**src/rtl/tdp_ram_if.sv**
```systemverilog
// tdp_ram_if: access bundle for the true dual-port RAM.
//   clr/busy           memory-clear request and clear-engine status
//   en/wen/be/a/di x   port x access enable, write enable, byte enables, address, write data
//   do/vld x           port x registered read data and its valid flag
//   coll               write-write collision pulse
// The master modport drives requests; the slave modport is the RAM side.
interface tdp_ram_if #(
    parameter int unsigned DW = 8,
    parameter int unsigned AW = 4
) ();
    localparam int unsigned NB = DW / 8;

    logic          clr;
    logic          busy;

    logic          en0;
    logic          wen0;
    logic [NB-1:0] be0;
    logic [AW-1:0] a0;
    logic [DW-1:0] di0;
    logic [DW-1:0] do0;
    logic          vld0;

    logic          en1;
    logic          wen1;
    logic [NB-1:0] be1;
    logic [AW-1:0] a1;
    logic [DW-1:0] di1;
    logic [DW-1:0] do1;
    logic          vld1;

    logic          coll;

    modport master (
        output clr, en0, wen0, be0, a0, di0, en1, wen1, be1, a1, di1,
        input  busy, do0, vld0, do1, vld1, coll
    );

    modport slave (
        input  clr, en0, wen0, be0, a0, di0, en1, wen1, be1, a1, di1,
        output busy, do0, vld0, do1, vld1, coll
    );
endinterface

```
**src/rtl/tdp_ram_ctrl.sv**
```systemverilog
// tdp_ram_ctrl: true dual-port RAM with byte enables, registered reads,
// selectable same-port read-during-write, deterministic write-write collision
// resolution (port 0 wins per byte lane) and a sequenced memory-clear engine.
//   clk    rising-edge clock shared by both ports
//   rst_n  asynchronous active-low reset (memory contents are kept)
//   bus    slave side of tdp_ram_if (both ports, clear control, status)
module tdp_ram_ctrl #(
    parameter int unsigned DW       = 8,
    parameter int unsigned AW       = 4,
    parameter int unsigned DEPTH    = 16,
    parameter int unsigned RDW_MODE = 0
) (
    input logic        clk,
    input logic        rst_n,
    tdp_ram_if.slave   bus
);
    localparam int unsigned NB = DW / 8;

    typedef enum logic {
        IDLE  = 1'b0,
        CLEAR = 1'b1
    } state_t;

    state_t        state;
    state_t        state_nxt;
    logic [AW-1:0] cnt;
    logic [AW-1:0] cnt_nxt;

    logic [DW-1:0] mem [DEPTH];

    logic          acc0, acc1;
    logic          rng0, rng1;
    logic          wr0, wr1;
    logic          coll_addr;
    logic [DW-1:0] old0, old1;
    logic [DW-1:0] new0, new1;
    logic [DW-1:0] rd0, rd1;

    logic [DW-1:0] do0_q, do1_q;
    logic          vld0_q, vld1_q;
    logic          coll_q;
    logic          busy_q;

    // Overlay the enabled byte lanes of wdat onto base.
    function automatic logic [DW-1:0] merge(input logic [DW-1:0] base,
                                            input logic [DW-1:0] wdat,
                                            input logic [NB-1:0] be);
        logic [DW-1:0] r;
        r = base;
        for (int b = 0; b < int'(NB); b++) begin
            if (be[b]) r[8*b +: 8] = wdat[8*b +: 8];
        end
        return r;
    endfunction

    // State register for the clear engine.
    always_ff @(posedge clk or negedge rst_n) begin
        if (!rst_n) begin
            state <= IDLE;
            cnt   <= '0;
        end else begin
            state <= state_nxt;
            cnt   <= cnt_nxt;
        end
    end

    // Clear engine next state: one word per cycle, 0..DEPTH-1.
    always_comb begin
        state_nxt = state;
        cnt_nxt   = cnt;
        case (state)
            IDLE: begin
                if (bus.clr) begin
                    state_nxt = CLEAR;
                    cnt_nxt   = '0;
                end
            end
            CLEAR: begin
                if (cnt == AW'(DEPTH - 1)) begin
                    state_nxt = IDLE;
                    cnt_nxt   = '0;
                end else begin
                    cnt_nxt = cnt + AW'(1);
                end
            end
            default: begin
                state_nxt = IDLE;
                cnt_nxt   = '0;
            end
        endcase
    end

    // Access decode, collision resolution and read-data selection.
    // On a collision, port 1's merge is applied first and port 0's on top,
    // so port 0 owns every lane it enables; the combined word goes through
    // port 0's write path and port 1's write is suppressed.
    always_comb begin
        acc0      = (state == IDLE) && !bus.clr && bus.en0;
        acc1      = (state == IDLE) && !bus.clr && bus.en1;
        rng0      = 32'(bus.a0) < DEPTH;
        rng1      = 32'(bus.a1) < DEPTH;
        old0      = '0;
        old1      = '0;
        if (rng0) old0 = mem[bus.a0];
        if (rng1) old1 = mem[bus.a1];
        wr0       = acc0 && bus.wen0 && rng0;
        wr1       = acc1 && bus.wen1 && rng1;
        coll_addr = wr0 && wr1 && (bus.a0 == bus.a1);
        new0      = merge(old0, bus.di0, bus.be0);
        new1      = merge(old1, bus.di1, bus.be1);
        if (coll_addr) begin
            new0 = merge(new1, bus.di0, bus.be0);
            new1 = new0;
        end
        // Cross-port reads always see the pre-edge word (old0/old1).
        rd0 = old0;
        rd1 = old1;
        if (RDW_MODE == 1 && wr0) rd0 = new0;
        if (RDW_MODE == 1 && wr1) rd1 = new1;
    end

    // Memory array: clear engine has exclusive use while running.
    always_ff @(posedge clk) begin
        if (state == CLEAR) begin
            mem[cnt] <= '0;
        end else begin
            if (wr0)              mem[bus.a0] <= new0;
            if (wr1 && !coll_addr) mem[bus.a1] <= new1;
        end
    end

    // Registered outputs.
    always_ff @(posedge clk or negedge rst_n) begin
        if (!rst_n) begin
            do0_q  <= '0;
            do1_q  <= '0;
            vld0_q <= 1'b0;
            vld1_q <= 1'b0;
            coll_q <= 1'b0;
            busy_q <= 1'b0;
        end else begin
            vld0_q <= acc0;
            vld1_q <= acc1;
            if (acc0) do0_q <= rd0;
            if (acc1) do1_q <= rd1;
            coll_q <= coll_addr && (|(bus.be0 & bus.be1));
            busy_q <= (state_nxt == CLEAR);
        end
    end

    assign bus.do0  = do0_q;
    assign bus.do1  = do1_q;
    assign bus.vld0 = vld0_q;
    assign bus.vld1 = vld1_q;
    assign bus.coll = coll_q;
    assign bus.busy = busy_q;

endmodule

```
**src/flat_wrapper.sv**
```systemverilog
// flat-port wrapper written by rule: the top's interface ports become plain ports
module tdp_ram_ctrl_flat 
#(
    parameter int unsigned DW       = 8,
    parameter int unsigned AW       = 4,
    parameter int unsigned DEPTH    = 16,
    parameter int unsigned RDW_MODE = 0
)
  (clk, rst_n, bus_clr, bus_en0, bus_wen0, bus_be0, bus_a0, bus_di0, bus_en1, bus_wen1, bus_be1, bus_a1, bus_di1, bus_busy, bus_do0, bus_vld0, bus_do1, bus_vld1, bus_coll);
  tdp_ram_if #(.DW(DW), .AW(AW)) bus_i ();
  input logic clk;
  input logic rst_n;
  input wire logic [$bits(bus_i.clr)-1:0] bus_clr;
  input wire logic [$bits(bus_i.en0)-1:0] bus_en0;
  input wire logic [$bits(bus_i.wen0)-1:0] bus_wen0;
  input wire logic [$bits(bus_i.be0)-1:0] bus_be0;
  input wire logic [$bits(bus_i.a0)-1:0] bus_a0;
  input wire logic [$bits(bus_i.di0)-1:0] bus_di0;
  input wire logic [$bits(bus_i.en1)-1:0] bus_en1;
  input wire logic [$bits(bus_i.wen1)-1:0] bus_wen1;
  input wire logic [$bits(bus_i.be1)-1:0] bus_be1;
  input wire logic [$bits(bus_i.a1)-1:0] bus_a1;
  input wire logic [$bits(bus_i.di1)-1:0] bus_di1;
  output wire logic [$bits(bus_i.busy)-1:0] bus_busy;
  output wire logic [$bits(bus_i.do0)-1:0] bus_do0;
  output wire logic [$bits(bus_i.vld0)-1:0] bus_vld0;
  output wire logic [$bits(bus_i.do1)-1:0] bus_do1;
  output wire logic [$bits(bus_i.vld1)-1:0] bus_vld1;
  output wire logic [$bits(bus_i.coll)-1:0] bus_coll;
  assign bus_i.clr = bus_clr;
  assign bus_i.en0 = bus_en0;
  assign bus_i.wen0 = bus_wen0;
  assign bus_i.be0 = bus_be0;
  assign bus_i.a0 = bus_a0;
  assign bus_i.di0 = bus_di0;
  assign bus_i.en1 = bus_en1;
  assign bus_i.wen1 = bus_wen1;
  assign bus_i.be1 = bus_be1;
  assign bus_i.a1 = bus_a1;
  assign bus_i.di1 = bus_di1;
  assign bus_busy = bus_i.busy;
  assign bus_do0 = bus_i.do0;
  assign bus_vld0 = bus_i.vld0;
  assign bus_do1 = bus_i.do1;
  assign bus_vld1 = bus_i.vld1;
  assign bus_coll = bus_i.coll;
  tdp_ram_ctrl #(.DW(DW), .AW(AW), .DEPTH(DEPTH), .RDW_MODE(RDW_MODE)) u_core (.clk(clk), .rst_n(rst_n), .bus(bus_i));
endmodule
```
**config.mk**
```make
export PLATFORM = ihp-sg13g2
export DESIGN_NAME = tdp_ram_ctrl_flat
export DESIGN_NICKNAME = d
export VERILOG_FILES = /design/src/rtl/tdp_ram_if.sv /design/src/rtl/tdp_ram_ctrl.sv /design/src/flat_wrapper.sv
export SDC_FILE = /design/constraint.sdc
export NUM_CORES = 1
export LEC_CHECK = 0
export BUFFER_PORTS_ARGS = -buffer_cell sg13g2_buf_1
export CAP_MARGIN = 20
export CORE_ASPECT_RATIO = 0.75
export CORE_MARGIN = 25
export CORE_UTILIZATION = 30
export CTS_BUF_LIST = sg13g2_buf_16
export DETAILED_ROUTE_END_ITERATION = 6
export PLACE_DENSITY = 0.49
export SLEW_MARGIN = 40
export SYNTH_ARGS = -nofsm -noshare
export SYNTH_HDL_FRONTEND = slang
export SYNTH_SLANG_ARGS = --single-unit
```
**constraint.sdc**
```tcl
create_clock -name clk -period 1.9 [get_ports clk]
set_input_delay 0.57 -clock clk [delete_from_list [all_inputs] [get_ports clk]]
set_output_delay 0.57 -clock clk [all_outputs]
set_load 0.02 [all_outputs]
```
**Word level (Yosys, flattened, before mapping)**

Memories as Yosys holds them, arrays and structs flattened.
Index checks and enable logic that the tools add are counted.
W data, S select, Z words.

- RAM bits: 128
- Bits of input ports: 33
- Logic and storage cells: 48
- Memory bits (read-only): 0
- Output and inout bits: 20
- Memories kept: 1
- Latch bits: 0
- Register bits: 24

- $mul: 0
- Add/subtract/negate cells: 1
- Bitwise gates (word level): 2
- Reduce and logical (&&, ||, !) cells: 12
- Magnitude comparators: 0
- Shift-type cells: 0
- Mux-type cells: 22
- Equality and inequality tests: 3
- Divide/modulo/power cells: 0

Memory list:

| memory | words | width | rd ports | clocked after Yosys merged registers in | write ports | line | text |
|---|---|---|---|---|---|---|---|
| u_core.mem | 16 | 8 | 2 | 0 | 2 | tdp_ram_ctrl.sv:29 | `logic [DW-1:0] mem [DEPTH];` |

Operators with widths:

| kind | count |
|---|---|
| $mux W8 | 6 |
| $mux W4 | 3 |
| $mux W1 | 11 |
| $logic_and A1 B1 Y1 | 9 |
| $pmux W4 S2 | 1 |
| $reduce_or A8 Y1 | 1 |
| $add A4 B1 Y4 const B | 1 |
| $eq A4 B4 Y1 | 1 |
| $eq A4 B4 Y1 const B | 1 |
| $logic_not A1 Y1 | 2 |
| $ne A2 B2 Y1 const B | 1 |
| $pmux W1 S2 | 1 |
| $and A1 B1 Y1 | 1 |
| $not A1 Y1 | 1 |

**Depth between registers and ports, before layout**

Gate-level depths: netlist (run 1).

- Word-level depth: 11
- Depth in mapped cells: 13
- Depth with buffers taken out: 8

**Least setup slack after synthesis (run 1)**

No wires, ideal clock.

- Path type: input port to flip-flop
- Start: input bus_a0[2]
- End: memory u_core.mem[13][6]
- Arrival: 1770 ps
- Slack: 7 ps
- Path buffers: 4
- Stages on the path: 11
- Cells stage by stage: buf_4 xor2_1 nor4_2 and4_1 nor2b_1 buf_2 a221oi_1 o21ai_1 buf_2 buf_8 o21ai_1

RTL lines:

| element | line | text |
|---|---|---|
| start, declared | flat_wrapper.sv:17 | `input wire logic [$bits(bus_i.a0)-1:0] bus_a0;` |
| end, declared | tdp_ram_ctrl.sv:29 |  |

==> flow_summary.yaml, run 1 <==
global_routing:
  grt_max_degree: 17
  gr-usage-all-layers: 0.0805
  grt_pass1_vias: 9030
  grt_overflow_total: 0
  antenna_found_initial: 0
  grt_pass1_wl_um: 74200
synthesis:
  synth.area.top_cells: "dfrbpq_1 (44%), a22oi_1 (10%), mux4_1 (10%)"
  synth_area_mm2: 0.0170
  synth_top_area_frac: 0.438
  netlist_top_cells_count: "a22oi_1 (160), dfrbpq_1 (152), o21ai_1 (142)"
  yosys.area.top_type: "dfrbpq_1"
  synth_flop_cell: "dfrbpq_1"
  synth_cells: 896
  synth.distinct_cells: 36
  ys_seq_area_frac: 0.438
  avgSynthCellArea_um2: 19.0
  ys_warn_count: 1
  synth.most_common_cell: "a22oi_1"
  ys_ff_latch: 152
die:
  n_tap_cell: 0
  initial_utilization: 0.304
  core_area_mm2: 0.0559
  die_area_mm2: 0.0832
  ios: 53
  die_w_um: 325
  fp.dieH_um: 256
  rows: 54
pwr:
  p_leak_nw: 2250
  vdd_drop_max_mv: 13.5
  p_per_area_mw_per_mm2: 531
  power_mw: 12.1
clock_tree:
  htreeDepth: 5
  clkSinkCount: 152
  cts_buffers: 49
  hold_buffers: 0
  cts_max_path_buffers: 3
  worstSkewPairLatency_ns: 0.29
  root_buffer: "buf_16"
  cts_tree: "built"
  clkSlewWorstSetupHoldPaths_ns: 0.02
layout:
  final_util: 0.408
  fin_nets: 1312
  antennaDiodeCount: 0
  num-fill-cells: 3379
  area_growth_pct: 34.2
  drive_gt1_frac: 0.178
timing:
  max_freq_mhz: 536
  period_minus_slack_ns: 1.87
  slew_viol_final: 0
  rsz0062_at_grt: "yes"
  worst_pin_slew_ns: 0.339
  fin_ws_ns: 0.0348
  worst_clock_skew_ns: 0.00737
  drv_fanout: 1
  setup_viol: 0
  whs_ns: 0.276
  slew_headroom: 0.865
  period_share: 0.982
  timing.final.hold_violations: 0
detailed_routing:
  postRouteAntennaNets: 0
  vias_per_cell: 6.75
  drt_wl_total_um: 51900
  wl_per_cell_um: 40.4
  drcViolationCount: 0
  drt-pass1-iter-count: 4
  drt_iter0_drc: 493
  via_count: 8672
worst_hold_path:
  min_path_type: "reg -> reg"
  worstHoldStart: "u_core.bus.do0[3]$_DFFE_PN0P_"
placement:
  gp_congestion: 0.525
  hpwlAfterDp_um: 39900
  io_buffer_count: 52
  pre_cts_ws_ns: -0.497
critical_path:
  rr_startpoint: "u_core.state$_DFF_PN0_"
  crit_fanout: 8
  worstPathArrival_ns: 2.02
  cp-end-kind: "flop"
  crit_start: "bus_a0[2]"
  path_class: "in -> reg"
  required_ns: 2.06
  cp-start-kind: "input port"
outcome:
  status: "finished with violations"
  violations: "fanout limit"
flow_run:
  maxCapViolations: 0
-- flip-flops by register name, summed over array words and instances (netlist names) --
| name | count |
|---|---|
| u_core.mem | 128 |
| u_core.bus.do0 | 8 |
| u_core.bus.do1 | 8 |
| u_core.cnt | 4 |
| u_core.bus.coll | 1 |
| u_core.bus.vld0 | 1 |
| u_core.bus.vld1 | 1 |
| u_core.state | 1 |
-- cells by family after synthesis --
group,Yosys count,share of synthesized area
AOI/OAI and AO/OA,338,0.205
DFF,152,0.438
and+or+nand+nor,146,0.0874
buffers and inverters,133,0.0834
muxes,119,0.180
xor gates and xnor gates,7,0.00598
other,1,0.000427
-- layer usage --
| metal | vias up | wire length, um | part of all wire | GRT usage |
|---|---|---|---|---|
| Metal4 | 13 | 1920 | 0.037 | 0.00399 |
| Metal1 | 4247 | - | - | - |
| Metal5 | - | 83 | 0.0016 | 0.000285 |
| Metal3 | 258 | 27100 | 0.52 | 0.154 |
| Metal2 | 4154 | 22700 | 0.44 | 0.165 |
-- repair_timing --
item	4_1_cts	5_1_grt
resized for setup	8	35
setup buffers	9	11
endpoints found under the setup margin	65	108
pin swaps	8	18
gates cloned	0	0
-- worst max-delay path, stage by stage --
cell     delay [ns]
buf_1          0.10
buf_1          0.11
buf_2          0.18
buf_1          0.23
mux4_1         0.19
a22oi_1        0.14
and2_1         0.16
nand2_1        0.08
nand2_2        0.08
buf_8          0.10
o21ai_1        0.07
-- per-stage QoR --
stage               setup TNS (ns)  std cells  cell area [um2]
floorplan                        0       1023            17900
global placement            -42.43       1208            20100
detailed placement          -43.83       1208            20100
CTS                              0       1274            22500
global route                -0.197       1285            22800
finish                           0       1285            22800
-- power breakdown --
| group | internal [mW] | total [mW] | switching (mW) |
|---|---|---|---|
| sequential | 4.73 | 4.90 | 0.170 |
| clock | 3.74 | 5.15 | 1.41 |
| combinational | 0.904 | 2.06 | 1.15 |
| total | 9.38 | 12.1 | 2.73 |
-- layout by cell type (no fill, tap or decap), types with 2 or more instances in the layout --
cell / n
a21oi_1: 11
dfrbpq_1: 152
and3_1: 3
xor2_1: 4
nor2b_1: 20
nor3_2: 7
buf_4: 18
o21ai_1: 142
mux2_1: 74
and2_1: 19
inv_2: 2
tiehi: 128
inv_1: 24
nor2_1: 15
nand2_1: 20
a22oi_1: 160
buf_2: 47
a21o_1: 2
nand3_1: 5
or2_1: 6
buf_8: 64
nor2b_2: 5
nand4_1: 4
a221oi_1: 22
xnor2_1: 3
nand2b_2: 2
nor2_2: 4
nor4_2: 15
buf_16: 56
buf_1: 184
nor3_1: 4
mux4_1: 45
nand2_2: 5
nand2b_1: 8
-- area by class of cell --
cell class,count,area (um2),share of cell area
clock buffer,49,2220,0.0974
clock inverter,8,43.5,0.00191
inverter,18,102,0.00445
multi-input combinational,610,8230,0.361
sequential,152,7450,0.326
tie,128,929,0.0407
timing repair buffer,320,3850,0.169
-- path summary, 6_finish.rpt --
check                           slack (ns)  depth (start not counted)                       endpoint
worst max-delay path                  0.03                         11     u_core.mem[1][7]$_DFFE_PP_
worst min-delay path                  0.28                          2  u_core.bus.do0[3]$_DFFE_PN0P_
worst max register to register        0.23                         10     u_core.mem[6][7]$_DFFE_PP_
worst min register to register        0.28                          2  u_core.bus.do0[3]$_DFFE_PN0P_
max in group asynchronous             1.04                          2      u_core.cnt[0]$_DFFE_PN0P_
min in group asynchronous             0.55                          1  u_core.bus.do1[0]$_DFFE_PN0P_
Note: power is estimated with default switching activity, not from simulation.
==> run 2, diff against run 1 <==
REMOVE_ABC_BUFFERS = 1   (was default)
==> flow_summary.yaml, run 2 (same netlist as run 1, synthesis figures left out) <==
layout:
  antennaDiodeCount: 0
  layout_common_cells: "a22oi_1 (160), buf_1 (160), dfrbpq_1 (152)"
  drive_gt1_frac: 0.177
  final_util: 0.402
  finalInstanceArea_mm2: 0.0225
  fin_nets: 1298
  layout.cells.non_filler: 1271
  num-fill-cells: 3404
  seq_area_mm2: 0.00745
  area_growth_pct: 32.1
  multi_input_area_mm2: 0.00816
  largest_reg_flops: 128
  regMostFlops: "u_core.mem"
critical_path:
  worstPathArrival_ns: 2.01
  crit_start: "bus_a1[2]"
  path_buf_inv: 5
  rr_startpoint: "u_core.state$_DFF_PN0_"
  cp_slowest_cell: "a221oi_1"
  crit_chain: "buf_2, buf_8, nand2b_1, buf_8, nor2_1, nor4_2, a221oi_1, a221oi_1, nand2_2, buf_8, buf_1, o21ai_1"
  cp-end-kind: "flop"
  cp.depth: 12
  crit_path_frequent_cell: "buf_8"
  rr_worst_depth: 9
  cp-start-kind: "input port"
  crit_fanout: 8
  critPathMaxStageDelay_ns: 0.22
  path_class: "in -> reg"
  required_ns: 2.06
  path_delay_family: "buffers and inverters"
outcome:
  status: "finished with violations"
  violations: "fanout limit"
flow_run:
  maxCapViolations: 0
clock_tree:
  cts_buffers: 49
  cts_max_path_buffers: 3
  clkSinkCount: 152
  root_buffer: "buf_16"
  hold_buffers: 0
  clkSlewWorstSetupHoldPaths_ns: 0.02
  worstSkewPairLatency_ns: 0.30
  cts_tree: "built"
  htreeDepth: 5
global_routing:
  gr-usage-all-layers: 0.0786
  grt_pass1_vias: 8839
  grt_pass1_wl_um: 72200
  grt_overflow_total: 0
  antenna_found_initial: 0
  grt_max_degree: 17
timing:
  worst_clock_skew_ns: 0.00723
  period_minus_slack_ns: 1.85
  whs_ns: 0.276
  slew_viol_final: 0
  setup_viol: 0
  fin_ws_ns: 0.0510
  tns_ns: 0
  max_freq_mhz: 541
  timing.final.hold_violations: 0
  period_share: 0.973
  worst_pin_slew_ns: 0.368
  slew_headroom: 0.853
  drv_fanout: 1
placement:
  place_inst: 1205
  gp_congestion: 0.507
  io_buffer_count: 52
  pre_cts_ws_ns: -0.391
  placedInstanceArea_mm2: 0.0200
  hpwlAfterDp_um: 39700
die:
  fp.dieH_um: 256
  ios: 53
  core_area_mm2: 0.0559
  n_tap_cell: 0
  initial_utilization: 0.304
  rows: 54
  die_w_um: 325
  die_area_mm2: 0.0832
worst_hold_path:
  hold_path_depth: 2
  min_path_type: "reg -> reg"
  worstHoldStart: "u_core.bus.do1[0]$_DFFE_PN0P_"
detailed_routing:
  vias_per_cell: 6.67
  postRouteAntennaNets: 0
  drcViolationCount: 0
  wl_per_cell_um: 39.8
  drt_iter0_drc: 432
  drt-pass1-iter-count: 4
  drt_wl_total_um: 50600
  route.metal3.wl_um: 26800
  routed-wl-metal4_um: 1170
  drt-metal2-wl_um: 22500
  via_count: 8479
pwr:
  p_leak_nw: 2260
  power_mw: 12.1
  vdd_drop_max_mv: 8.91
  p_per_area_mw_per_mm2: 537
## run 2: cell count changes in the layout (fill, tap and decap cells not counted), sizes merged
cell / before / now
buf: 369 / 355
## run 2: final cells by class
class	count	share of cell area
Inverter	18	0.00452
Tie cell	128	0.0414
Clock buffer	49	0.0989
Sequential cell	152	0.331
Clock inverter	8	0.00194
Timing Repair Buffer	306	0.158
Multi-Input combinational cell	610	0.363
## run 2: layer usage
metal,global-route usage,share of wire
Metal2,0.164,0.45
Metal3,0.151,0.53
Metal4,0.000154,0.023
Metal5,0,0.00012
## run 2: repair_timing
action,4_1_cts,5_1_grt
setup endpoints to repair,15,98
gates resized for setup,2,12
setup buffers,2,7
pin swaps,3,11
## run 2: power breakdown
part           internal [mW]  switching (mW)
Sequential              4.73           0.166
Clock                   3.74            1.40
Combinational          0.874            1.14
## run 2: path summary, 6_finish.rpt
check	endpoint	slack [ns]
worst min-delay path	u_core.bus.do1[0]$_DFFE_PN0P_	0.28
worst min register to register	u_core.bus.do1[0]$_DFFE_PN0P_	0.28
worst max register to register	u_core.mem[6][4]$_DFFE_PP_	0.15
max in group asynchronous	u_core.bus.do0[0]$_DFFE_PN0P_	1.02
worst max-delay path	u_core.mem[15][7]$_DFFE_PP_	0.05
min in group asynchronous	u_core.cnt[1]$_DFFE_PN0P_	0.59
## run 2: worst reg2reg max path, stage by stage, from the launching register on
cell,delay [ns]
dfrbpq_1,0.22
nor2_2,0.13
nand3_1,0.18
buf_1,0.17
and3_1,0.13
or2_1,0.14
a221oi_1,0.26
buf_4,0.23
a22oi_1,0.08
o21ai_1,0.06
==> run 3, diff against run 2 <==
CTS_CLUSTER_DIAMETER = 100   (was default)
RECOVER_POWER = 50   (was default)
==> flow_summary.yaml, run 3 (same netlist as run 1, synthesis figures left out) <==
pwr:
  vdd_drop_max_mv: 8.87
  switching_share: 0.224
  p_int_mw: 9.35
  p_per_area_mw_per_mm2: 537
  power_frac_seq: 0.406
  p_comb_frac: 0.167
  power_mw: 12.1
  clkPwrFrac: 0.427
  switchingPower_mw: 2.70
  p_leak_nw: 2260
global_routing:
  gr-usage-all-layers: 0.0786
  antenna_found_initial: 0
  grt_overflow_total: 0
  grt_pass1_wl_um: 72200
  grt_max_degree: 17
  grt_pass1_vias: 8839
critical_path:
  path_buf_inv: 6
  r2r_setup_slack_ns: 0.18
  rr_startpoint: "u_core.state$_DFF_PN0_"
  r2r-end: "u_core.mem[6][4]$_DFFE_PP_"
  cp-start-kind: "input port"
  cp-end-kind: "flop"
  path_delay_family: "simple AND/OR/NAND/NOR gates"
  cp_slowest_cell: "and4_1"
  critPathMaxStageDelay_ns: 0.22
  path_class: "in -> reg"
  crit_chain: "buf_1, buf_8, xor2_1, nor4_2, and4_1, buf_1, and2_2, buf_8, nand2b_1, buf_4, buf_4, a22oi_1, o21ai_1"
  crit_fanout: 8
  worstPathArrival_ns: 1.99
  required_ns: 2.05
  rr_worst_depth: 9
timing:
  max_freq_mhz: 545
  fin_ws_ns: 0.0647
  worst_pin_slew_ns: 0.365
  drv_fanout: 1
  tns_ns: 0
  slew_headroom: 0.854
  period_minus_slack_ns: 1.84
  timing.final.hold_violations: 0
  setup_viol: 0
  period_share: 0.966
  worst_clock_skew_ns: 0.00725
  whs_ns: 0.276
  slew_viol_final: 0
die:
  initial_utilization: 0.304
  core_area_mm2: 0.0559
  rows: 54
  die_area_mm2: 0.0832
  ios: 53
  die_w_um: 325
  n_tap_cell: 0
  fp.dieH_um: 256
worst_hold_path:
  min_path_type: "reg -> reg"
  hold_path_depth: 2
  hold_end: "u_core.bus.do1[0]$_DFFE_PN0P_"
  worstHoldStart: "u_core.bus.do1[0]$_DFFE_PN0P_"
layout:
  finalInstanceArea_mm2: 0.0225
  regMostFlops: "u_core.mem"
  fin_nets: 1298
  antennaDiodeCount: 0
  final_util: 0.401
  layout_common_cells: "buf_1 (161), a22oi_1 (160), dfrbpq_1 (152)"
  drive_gt1_frac: 0.175
  final_common_cell: "buf_1"
  layout.cells.non_filler: 1271
  area_growth_pct: 32.1
  largest_reg_flops: 128
detailed_routing:
  drt-pass1-iter-count: 5
  drt_iter0_drc: 405
  via_count: 8494
  postRouteAntennaNets: 0
  drcViolationCount: 0
  vias_per_cell: 6.68
  wl_per_cell_um: 39.7
  drt_wl_total_um: 50500
placement:
  gp_congestion: 0.507
  placedInstanceArea_mm2: 0.0200
  place_inst: 1205
  hpwlAfterDp_um: 39700
  io_buffer_count: 52
  pre_cts_ws_ns: -0.391
clock_tree:
  root_buffer: "buf_16"
  clkSinkCount: 152
  worstSkewPairLatency_ns: 0.30
  htreeDepth: 5
  cts_tree: "built"
  clkSlewWorstSetupHoldPaths_ns: 0.02
  cts_buffers: 49
  cts_max_path_buffers: 3
outcome:
  status: "finished with violations"
  violations: "fanout limit"
flow_run:
  maxCapViolations: 0
run 3: changes by cell type in the layout (fill, tap and decap cells not counted):
cell / previous run / this run
buf_2: 58 / 57
nand2_1: 22 / 23
buf_1: 160 / 161
nand2_2: 3 / 2
run 3: layout make-up:
type                       instances  area [um2]
tie                              128         929
multi-input combinational        610        8160
inverter                          18         102
sequential                       152        7450
clock buffer                      49        2220
fill                            3405       33500
timing repair buffer             306        3560
clock inverter                     8        43.5
run 3: worst max-delay path by stage:
stage | from | end | slack (ns) | cells after the start
6_report | bus_a0[2] | u_core.mem[11][4]$_DFFE_PP_ | 0.06 | 13
5_1_grt | bus_a0[2] | u_core.mem[0][4]$_DFFE_PP_ | -0.0004 | 13
4_1_cts | bus_a1[2] | u_core.mem[0][4]$_DFFE_PP_ | 0.04 | 11
3_5_place_dp | bus_a1[2] | u_core.mem[14][7]$_DFFE_PP_ | -0.39 | 11
3_3_place_gp | bus_a1[2] | u_core.mem[14][7]$_DFFE_PP_ | -0.43 | 11
2_1_floorplan | bus_clr | u_core.mem[5][0]$_DFFE_PP_ | -0.64 | 7
run 3: tightest hold or removal path: cells and delay by family (launching register included):
family | cells | cell delay [ns]
simple gates | 1 | 0.03
flops | 1 | 0.17
compound gates | 1 | 0.04
run 3: power by group through the flow:
stage / clock network [mW] / registers (mW) / logic [mW]
after floorplan: 0 / 4.89 / 0.883
after global placement: 0 / 4.92 / 1.95
after detailed placement: 0 / 4.93 / 1.95
after CTS: 5.16 / 4.90 / 1.96
after global routing: 5.32 / 4.93 / 2.15
final: 5.15 / 4.90 / 2.01
run 3: metal layers:
metal / track usage / wire, um / vias up
Metal1: - / - / 4214
Metal2: 0.164 / 22500 / 4061
Metal3: 0.151 / 26900 / 215
Metal4: 0.000154 / 1150 / 4
Metal5: 0 / 30 / -
run 3: repair_timing:
item / 4_1_cts / 5_1_grt
hold buffers: 0 / 0
pin swaps: 3 / 11
setup buffers: 2 / 7
endpoints found under the setup margin: 15 / 98
resized for setup: 2 / 12
